### config.mk
export PLATFORM = asap7
export DESIGN_NAME = incrementer
export DESIGN_NICKNAME = d
export VERILOG_FILES = /design/src/rtl/incrementer_pkg.sv /design/src/rtl/incrementer_comb.sv /design/src/rtl/incrementer.sv
export SDC_FILE = /design/constraint.sdc
export NUM_CORES = 1
export LEC_CHECK = 0
export ABC_CLOCK_PERIOD_IN_PS = 295
export CAP_MARGIN = 20
export CORE_AREA = 1.5 1.5 5.6 5.8
export CORNER = WC
export DETAILED_ROUTE_END_ITERATION = 10
export DIE_AREA = 0 0 7.1 7.3
export DONT_BUFFER_PORTS = 1
export HOLD_SLACK_MARGIN = 15.0
export PLACE_DENSITY_LB_ADDON = 0.3
export SYNTH_ARGS = -nofsm -noshare
export SYNTH_HDL_FRONTEND = slang
export SYNTH_HIERARCHICAL = 1
export SYNTH_MINIMUM_KEEP_SIZE = 0
export SYNTH_SLANG_ARGS = --single-unit
export TNS_END_PERCENT = 5
### constraint.sdc
# times in ps, capacitances in fF
create_clock -name clk -period 295 [get_ports clk]
set_input_delay 29.5 -clock clk [delete_from_list [all_inputs] [get_ports clk]]
set_output_delay 29.5 -clock clk [all_outputs]
set_load 3 [all_outputs]
### src/rtl/incrementer_pkg.sv
// Shared helpers for the incrementer block (optional INCREMENTER_WRAP_COUNT_EN counter).
package incrementer_pkg;

    localparam int WRAP_CNT_W = 16;

    typedef logic [WRAP_CNT_W-1:0] wrap_cnt_t;

    function automatic wrap_cnt_t sat_inc(input wrap_cnt_t v);
        return (v == '1) ? v : v + wrap_cnt_t'(1);
    endfunction

endpackage

### src/rtl/incrementer_comb.sv
// Modular add of INCREMENT over the range 0..MAX_VALUE, with wrap and range flags.
module incrementer_comb #(
    parameter logic [31:0] MAX_VALUE = 255,
    parameter logic [31:0] INCREMENT = 1,
    localparam int W = $clog2({1'b0, MAX_VALUE} + 33'd1)
) (
    input  logic [W-1:0] data_in,
    output logic [W-1:0] data_out,
    output logic         wrap,
    output logic         range_err
);

    localparam logic [W:0] MAXV = (W+1)'(MAX_VALUE);
    localparam logic [W:0] STEP = (W+1)'(INCREMENT);
    localparam logic [W:0] MODV = MAXV + (W+1)'(1);

    // One extra bit so the compare sees the untruncated sum.
    logic [W:0] sum;

    assign sum = {1'b0, data_in} + STEP;

    always_comb begin
        data_out  = '0;
        wrap      = 1'b0;
        range_err = ({1'b0, data_in} > MAXV);
        if (!range_err) begin
            if (sum > MAXV) begin
                wrap     = 1'b1;
                data_out = W'(sum - MODV);
            end else begin
                data_out = W'(sum);
            end
        end
    end

endmodule

### src/rtl/incrementer.sv
// Incrementer with a one-cycle registered result stage.
// Optional saturating wrap counter enabled by INCREMENTER_WRAP_COUNT_EN.
module incrementer
    import incrementer_pkg::*;
#(
    parameter logic [31:0] MAX_VALUE = 255,
    parameter logic [31:0] INCREMENT = 1,
    localparam int W = $clog2({1'b0, MAX_VALUE} + 33'd1)
) (
    input  logic         clk,
    input  logic         reset,
    input  logic [W-1:0] data_in,
    output logic [W-1:0] data_out,
    output logic         wrap,
    output logic         range_err,
    input  logic         in_valid,
    output logic [W-1:0] q,
    output logic         q_valid,
    output logic         q_wrap
`ifdef INCREMENTER_WRAP_COUNT_EN
    ,
    output wrap_cnt_t    wrap_count
`endif
);

    if (INCREMENT > MAX_VALUE || MAX_VALUE == 0) begin : g_bad_cfg
        $fatal(1, "incrementer: need 0 < MAX_VALUE and INCREMENT <= MAX_VALUE");
    end

    incrementer_comb #(
        .MAX_VALUE (MAX_VALUE),
        .INCREMENT (INCREMENT)
    ) u_comb (
        .data_in   (data_in),
        .data_out  (data_out),
        .wrap      (wrap),
        .range_err (range_err)
    );

    always_ff @(posedge clk or negedge reset) begin
        if (!reset) begin
            q       <= '0;
            q_valid <= 1'b0;
            q_wrap  <= 1'b0;
        end else begin
            q_valid <= in_valid;
            if (in_valid) begin
                q      <= data_out;
                q_wrap <= wrap;
            end
        end
    end

`ifdef INCREMENTER_WRAP_COUNT_EN
    always_ff @(posedge clk or negedge reset) begin
        if (!reset) begin
            wrap_count <= '0;
        end else if (in_valid && wrap) begin
            wrap_count <= sat_inc(wrap_count);
        end
    end
`endif

endmodule

==> flow_summary.toml, run 1 <==
[logic_synthesis]
yosys-top-cells-area = "DFFASRHQNx1 (45%), AO21x1 (8.3%), NOR2x1 (8.3%)"
ys_seq_elements = 10
synthArstFlopShare_pct = 100
syn_area_um2 = 8.46
synth_largest_area_cell = "DFFASRHQNx1"
syn_avg_cell_area_um2 = 0.143
yosysSeqAreaShare_pct = 44.8
synth_flop_cell = "DFFASRHQNx1"
yosysWarnings = 33
synth_cells = 59
synth_top_area_share_pct = 44.8
ys_types = 17

[setup_path]
start_kind = "input port"
required_ps = 266
cp.arrival_ps = 229
crit_fanout = 4
setup.worst_path.end_class = "primary output"
crit_type = "input port to primary output"
r2r_cells = 2

[finish]
antenna_cells = 0
final_util_pct = 62.9
area_growth_pct = 22.1
seq_area_um2 = 3.79
fill_cells = 99
final_net_count = 92
multi_input_area_um2 = 3.46
layout-drive-gt1-share_pct = 32.5

[routing]
first_pass_iters = 3
wl_per_cell_um = 1.45
via_count = 525
drt_iter0_drc = 14
ant_nets = 0
via_per_inst = 4.77
drt-total-wl_um = 160
drc = 0

[floorplan]
core-area_um2 = 16.4
ios = 31
chipHeight_um = 7.30
start_util_pct = 51.6
die-area_um2 = 51.8
row_count = 15
die_width_um = 7.10

[placement]
place_congestion = 0.501
dpl.hpwl_um = 125
port_buffers = 0

[global_route]
globalRoute.totalOverflow = 0
grt_pass1_wl_um = 243
grt_usage_pct = 3.96
grt_pass1_vias = 554
grt_max_degree = 20

[status]
status = "finished, final reports clean"

[sta]
setup_viol = 0
rsz0062_at_grt = "false"
period_share_pct = 87.5
worst_slew_pin_slew_ps = 132
maxSlewHeadroom_pct = 58.8
hold_viol = 0
setup_tns_ps = 0
slew_viol_final = 0
clock.fmax_ghz = 3.88
fin_crit_ps = 258
clock_skew_ps = 0

[worst_hold_path]
hold_depth = 3
hold_path.class = "input port to flip-flop"

[power_and_ir_drop]
p_int_w = 0.0000516
p_sw_w = 0.0000243
pwr-share-seq_pct = 38.9
p_comb_share_pct = 24.7
power_w = 0.0000760
p_leak_nw = 85.8
pwr-share-clk_pct = 36.4
p_sw_share_pct = 32.0
vdd_drop_max_mv = 2.22
power.density_nw_per_um2 = 7360

[cts]
cts_root_buf = "BUFx2"
ctsResizeCount = 0
cts_sinks = 10
h-tree-depth = 1
cts_tree = "done"
clkLatencyLatePin_ps = 58
clkTransAtPathRegs_ps = 28
cts_setup_buffers = 0
cts_made_buffers = 3
clockBufferDepth = 2

[run]
drv_cap = 0
flip-flops by register name, summed over array words and instances, names as in the netlist:
| register | cells |
|---|---|
| q | 8 |
| q_wrap | 1 |
| q_valid | 1 |
critical path, cell delays in order:
cell and delay (ps):
AND4x2 60, AND4x2 62, XOR2x1 37, BUFx2 39
power groups by stage:
| stage | clock network [W] | registers, W | logic, W |
|---|---|---|---|
| floorplan | 0 | 0.0000300 | 0.0000170 |
| global placement | 0 | 0.0000301 | 0.0000157 |
| detailed placement | 0 | 0.0000302 | 0.0000158 |
| CTS | 0.0000276 | 0.0000296 | 0.0000190 |
| global route | 0.0000284 | 0.0000297 | 0.0000198 |
| finish | 0.0000276 | 0.0000296 | 0.0000188 |
area by class of cell:
| type | count | area share [%] |
|---|---|---|
| clock buffer | 4 | 3.81 |
| multi-input combinational | 32 | 33.5 |
| tap | 30 | 8.47 |
| inverter | 12 | 5.08 |
| timing repair buffer | 11 | 7.77 |
| sequential | 10 | 36.7 |
| tie | 11 | 4.66 |
kinds of logic (layout without fill, tap and decap cells):
family                    count (synthesis)  count (layout)  synth area share [%]
AOI/OAI and AO/OA                         9               9                  9.48
xor gates and xnor gates                  7               7                  13.4
buffers and inverters                    15              27                  13.3
DFF                                      10              10                  44.8
other                                     2              11                  1.03
and+or+nand+nor                          16              16                  17.9
cells in the mapped netlist (2+ instances only):
cell type	number
AND3x1	2
AND4x2	2
AO21x1	8
BUFx12f	2
DFFASRHQNx1	10
INVx1	12
NAND2x1	2
NOR2x1	8
XNOR2x2	2
XOR2x2	4
stage by stage:
step / std cells / worst slack, ps / area [µm²] / hold slack (ps)
4_1_cts: 110 / 35.6 / 10.3 / 15.7
6_report: 110 / 37.0 / 10.3 / 15.7
2_1_floorplan: 68 / 11.3 / 8.85 / 1.25
3_5_place_dp: 98 / 22.9 / 9.35 / 1.60
5_1_grt: 110 / 31.1 / 10.3 / 17.9
3_3_place_gp: 98 / 23.4 / 9.35 / 1.60
layout by cell type (no fill, tap or decap):
cell          n
TIELOx1       1
BUFx2        14
INVx1        12
TIEHIx1      10
AND2x2        1
XNOR2x2       2
DFFASRHQNx1  10
NAND2x2       1
OA21x2        1
AND4x2        2
NAND2x1       2
NOR2x1        8
AND3x1        2
XOR2x2        4
BUFx8         1
XOR2x1        1
AO21x1        8
worst paths after layout:
check                      startpoint  slack [ps]          end
setup reg to reg                 q[6]          95         q[6]
min in group asynchronous       reset          38         q[3]
hold / removal             data_in[7]          16         q[7]
max in group asynchronous       reset         231      q_valid
setup / recovery           data_in[3]          37  data_out[7]
hold reg to reg                  q[0]         113         q[0]
routing by layer:
layer	GRT usage [%]	wire length [µm]
M7	0	0
M6	0	0
M5	3.39	19
M4	1.95	17
M3	7.94	74
M2	6.33	49
timing repair:
item,CTS,global route
endpoints found under the hold margin,20,0
setup endpoints to repair,0,0
hold buffers,8,0
Power figures use the tool's default switching activity.
==> run 2: changes to the inputs <==
--- a/config.mk
+++ b/config.mk
@@ -7,13 +7,15 @@
 export LEC_CHECK = 0
 export ABC_CLOCK_PERIOD_IN_PS = 295
 export CAP_MARGIN = 20
-export CORE_AREA = 1.5 1.5 5.6 5.8
+export CELL_PAD_IN_SITES_DETAIL_PLACEMENT = 0
+export CELL_PAD_IN_SITES_GLOBAL_PLACEMENT = 1
+export CORE_AREA = 1.5 1.5 6 6.2
 export CORNER = WC
 export DETAILED_ROUTE_END_ITERATION = 10
-export DIE_AREA = 0 0 7.1 7.3
+export DIE_AREA = 0 0 7.5 7.7
 export DONT_BUFFER_PORTS = 1
 export HOLD_SLACK_MARGIN = 15.0
-export PLACE_DENSITY_LB_ADDON = 0.3
+export PLACE_DENSITY_LB_ADDON = 0.1
 export SYNTH_ARGS = -nofsm -noshare
 export SYNTH_HDL_FRONTEND = slang
 export SYNTH_HIERARCHICAL = 1
==> run 2 against run 1 <==
Net effect: clock-buffer cell count shrank 1; global-route usage shrank 0.57 points; highest routed layer unchanged; combinational power shrank 2%.
==> flow_summary.toml, run 2 (synthesis results as in run 1) <==
[global_route]
gr-usage-m3_pct = 5.48
globalRoute.totalOverflow = 0
grt_pass1_wl_um = 238
grt_use_m4_pct = 2.68
grt_max_degree = 20
grt_pass1_vias = 522
use_m2_pct = 6.22
grt_usage_pct = 3.39
top_usage_layer = "M2"

[finish]
seq_area_um2 = 3.79
largest_register_ff_count = 8
final_cell_mix = "BUFx2 (13), INVx1 (12), DFFASRHQNx1 (10), TIEHIx1 (10)"
antenna_cells = 0
final_net_count = 91
fill_cells = 122
final_cell_area_um2 = 10.1
regMostFlops = "q"
multi_input_area_um2 = 3.46
area_growth_pct = 19.8
reg_top3 = "q: 8 flops, q_valid: 1 flops, q_wrap: 1 flops"
mostFrequentLayoutCell = "BUFx2"
layout-drive-gt1-share_pct = 30.8
final_util_pct = 52.3

[sta]
fin_ws_ps = 34.1
rsz0062_at_grt = "false"
worst_slew_pin_slew_ps = 135
maxSlewHeadroom_pct = 57.8
setup_tns_ps = 0
setup_viol = 0
fin_crit_ps = 261
period_share_pct = 88.4
hold_viol = 0
clock.fmax_ghz = 3.83
clock_skew_ps = 0
slew_viol_final = 0

[power_and_ir_drop]
power.density_nw_per_um2 = 6450
pwr-share-seq_pct = 45.3
pwr-share-clk_pct = 26.6
p_sw_w = 0.0000226
p_int_w = 0.0000427
p_comb_share_pct = 28.2
p_leak_nw = 81.6
p_sw_share_pct = 34.5
vdd_drop_max_mv = 1.68
power_w = 0.0000653

[routing]
drc = 0
first_pass_iters = 3
via_per_inst = 4.69
drt_iter0_drc = 9
ant_nets = 0
via_count = 516
wl_per_cell_um = 1.38
drt-total-wl_um = 152

[setup_path]
r2r_end = "q[6]"
start_kind = "input port"
required_ps = 266
crit_type = "input port to primary output"
r2r-start = "q[6]"
crit_fanout = 4
r2r_cells = 2
cp.arrival_ps = 231
r2r_slack_ps = 99
setup.worst_path.end_class = "primary output"

[floorplan]
core-area_um2 = 19.4
ios = 31
row_count = 16
start_util_pct = 43.7
chipHeight_um = 7.70
die-area_um2 = 57.8
die_width_um = 7.50

[placement]
placed_area_um2 = 9.40
pre_cts_ws_ps = 22.2
port_buffers = 0
place_congestion = 0.513
dpl.hpwl_um = 123

[cts]
clkLatencyLatePin_ps = 56
clkTransAtPathRegs_ps = 27
cts_root_buf = "BUFx2"
cts_made_buffers = 3
cts_setup_buffers = 0
cts_sinks = 10
clockBufferDepth = 2
h-tree-depth = 1
cts_tree = "done"

[run]
drv_cap = 0

[status]
status = "finished, final reports clean"

[worst_hold_path]
hold_path.class = "input port to asynchronous set/reset pin"
==> run 2: changes by cell type in the layout (fill, tap and decap cells not counted) <==
cell,change
BUFx2,-1
BUFx8,-1
==> run 2: repair_timing <==
action / CTS / global route
resized for setup: 0 / 0
hold endpoints to repair: 20 / 0
hold buffers: 7 / 0
==> run 2: final cells by class <==
cell class | instances | share of cell area, %
Clock buffer | 3 | 2.16
Timing Repair Buffer | 10 | 7.19
Sequential cell | 10 | 37.4
Tie cell | 11 | 4.75
Inverter | 12 | 5.18
Tap cell | 32 | 9.21
Multi-Input combinational cell | 32 | 34.1
==> run 2: worst max path at each step <==
stage,slack (ps),endpoint,startpoint
2_1_floorplan,11,q[6],data_in[3]
3_3_place_gp,24,q[6],data_in[3]
3_5_place_dp,22,q[6],data_in[3]
4_1_cts,34,data_out[7],data_in[3]
5_1_grt,30,data_out[7],data_in[3]
6_report,34,data_out[7],data_in[3]
==> run 2: worst max-delay path, cell delays in order <==
cell and delay, ps:
AND4x2 60, AND4x2 63, XOR2x1 37, BUFx2 39
==> run 2: power by group through the flow <==
stage               sequential (W)  combinational [W]  clock (W)
floorplan                0.0000300          0.0000170          0
global placement         0.0000301          0.0000158          0
detailed placement       0.0000301          0.0000158          0
CTS                      0.0000296          0.0000188  0.0000174
global route             0.0000297          0.0000196  0.0000188
finish                   0.0000296          0.0000184  0.0000173
==> run 2: per-stage QoR <==
step,std cells,hold WS [ps]
finish,110,16.3
CTS,110,16.9
global route,110,15.2
detailed placement,100,1.56
floorplan,68,1.25
global placement,100,1.54
==> run 2: layer usage <==
metal	routed length [µm]	vias to the layer above
M1	-	200
M2	53	258
M3	59	42
M4	25	16
M5	14	0
M6	0	0
M7	0	-
==> run 3: changes to the inputs <==
--- a/config.mk
+++ b/config.mk
@@ -15,6 +15,7 @@
 export DIE_AREA = 0 0 7.5 7.7
 export DONT_BUFFER_PORTS = 1
 export HOLD_SLACK_MARGIN = 15.0
+export MAX_ROUTING_LAYER = M5
 export PLACE_DENSITY_LB_ADDON = 0.1
 export SYNTH_ARGS = -nofsm -noshare
 export SYNTH_HDL_FRONTEND = slang
==> run 3 against run 2 <==
Net effect: global-route usage increased by 1.2 points; cell count increased by 2.7%; clock power increased by 60%; combinational power increased by 2%; non-clock buffer count increased by 2; fmax increased by 0.42%; utilization increased by 1.7 points; power increased by 16%; via count increased by 4.1%; wire length increased by 1.3%; worst setup slack improved by 1.1 ps; critical path type unchanged; critical endpoint unchanged.
==> flow_summary.toml, run 3 (synthesis results as in run 1) <==
[routing]
first_pass_iters = 2
wl_m3_um = 57
ant_nets = 0
via_count = 537
drt-total-wl_um = 154
drt_iter0_drc = 5
wirelength_m2_um = 57
via_per_inst = 4.75
wl_m4_um = 21
drc = 0
wl_per_cell_um = 1.36

[placement]
dpl.hpwl_um = 123
port_buffers = 0
place_congestion = 0.543

[setup_path]
start_kind = "input port"
r2r_slack_ps = 98
required_ps = 266
r2r_cells = 2
setup.worst_path.end_class = "primary output"
r2r_end = "q[6]"
r2r-start = "q[6]"
cp.arrival_ps = 230
crit_type = "input port to primary output"
crit_fanout = 4

[cts]
cts_setup_buffers = 0
clkTransAtPathRegs_ps = 30
ctsResizeCount = 0
cts_made_buffers = 3
cts_tree = "done"
postCtsHoldBufs = 9
h-tree-depth = 1
cts_sinks = 10
clkLatencyLatePin_ps = 57
cts_root_buf = "BUFx2"
clockBufferDepth = 2

[sta]
clock_skew_ps = 0
fin_crit_ps = 260
fin_hold_ws_ps = 23.3
worst_slew_pin_slew_ps = 134
rsz0062_at_grt = "false"
setup_viol = 0
maxSlewHeadroom_pct = 58.2
hold_viol = 0
clock.fmax_ghz = 3.85
slew_viol_final = 0
setup_tns_ps = 0
period_share_pct = 88.1

[status]
status = "finished, final reports clean"

[finish]
antenna_cells = 0
mostFrequentLayoutCell = "BUFx2"
largest_register_ff_count = 8
final_cell_mix = "BUFx2 (15), INVx1 (12), DFFASRHQNx1 (10), TIEHIx1 (10)"
final_net_count = 93
layout-drive-gt1-share_pct = 33.3
multi_input_area_um2 = 3.46
regMostFlops = "q"
seq_area_um2 = 3.79
fill_cells = 122
area_growth_pct = 23.6
reg_top3 = "q: 8 flops, q_valid: 1 flops, q_wrap: 1 flops"

[power_and_ir_drop]
power_w = 0.0000759
power.density_nw_per_um2 = 7260
p_leak_nw = 86.8
vdd_drop_max_mv = 1.79

[floorplan]
row_count = 16
start_util_pct = 43.7
die-area_um2 = 57.8
core-area_um2 = 19.4
ios = 31
die_width_um = 7.50
chipHeight_um = 7.70

[worst_hold_path]
hold_path.class = "input port to flip-flop"
min_from = "data_in[4]"
hold_depth = 2
holdPathEnd = "q[4]"

[global_route]
grt_pass1_vias = 580
grt_usage_pct = 4.62
grt_pass1_wl_um = 248
grt_max_degree = 20
globalRoute.totalOverflow = 0

[run]
drv_cap = 0
-- run 3: worst max path at each step --
stage | start | end | cells after the start
detailed placement | data_in[3] | q[6] | 6
finish | data_in[3] | data_out[7] | 4
floorplan | data_in[3] | q[6] | 6
CTS | data_in[3] | data_out[7] | 4
global placement | data_in[3] | q[6] | 6
global route | data_in[3] | data_out[7] | 4
-- run 3: per-stage QoR --
stage	setup slack [ps]	cell area, µm²	util (%)	cells
detailed placement	21.7	9.40	48.6	100
CTS	33.8	10.5	54.0	113
floorplan	11.3	8.85	-	68
finish	35.2	10.5	54.0	113
global placement	24.4	9.40	48.6	100
global route	29.7	10.5	54.0	113
-- run 3: metal layers --
| metal | part of all wire, % | vias to the layer above | GRT usage, % |
|---|---|---|---|
| M7 | 0 | - | - |
| M6 | 0 | 0 | - |
| M5 | 12 | 0 | 3.83 |
| M4 | 14 | 16 | 1.83 |
| M3 | 37 | 48 | 5.42 |
| M2 | 37 | 268 | 6.83 |
| M1 | - | 205 | - |
-- run 3: cell type report --
| cell class | count | share of cell area (%) |
|---|---|---|
| Inverter | 12 | 5.02 |
| Clock buffer | 4 | 3.77 |
| Timing Repair Buffer | 12 | 8.37 |
| Tap cell | 32 | 8.93 |
| Multi-Input combinational cell | 32 | 33.1 |
| Sequential cell | 10 | 36.3 |
| Tie cell | 11 | 4.60 |
-- run 3: report_power, final --
part | internal [W] | leakage (nW) | total (W) | switching, W
logic | 0.00000707 | 57.1 | 0.0000188 | 0.0000117
registers | 0.0000277 | 23.5 | 0.0000295 | 0.00000178
clock network | 0.0000170 | 6.13 | 0.0000276 | 0.0000106
-- run 3: worst max-delay path, cell delays in order --
cell	delay [ps]
AND4x2	60
AND4x2	63
XOR2x1	37
BUFx2	39
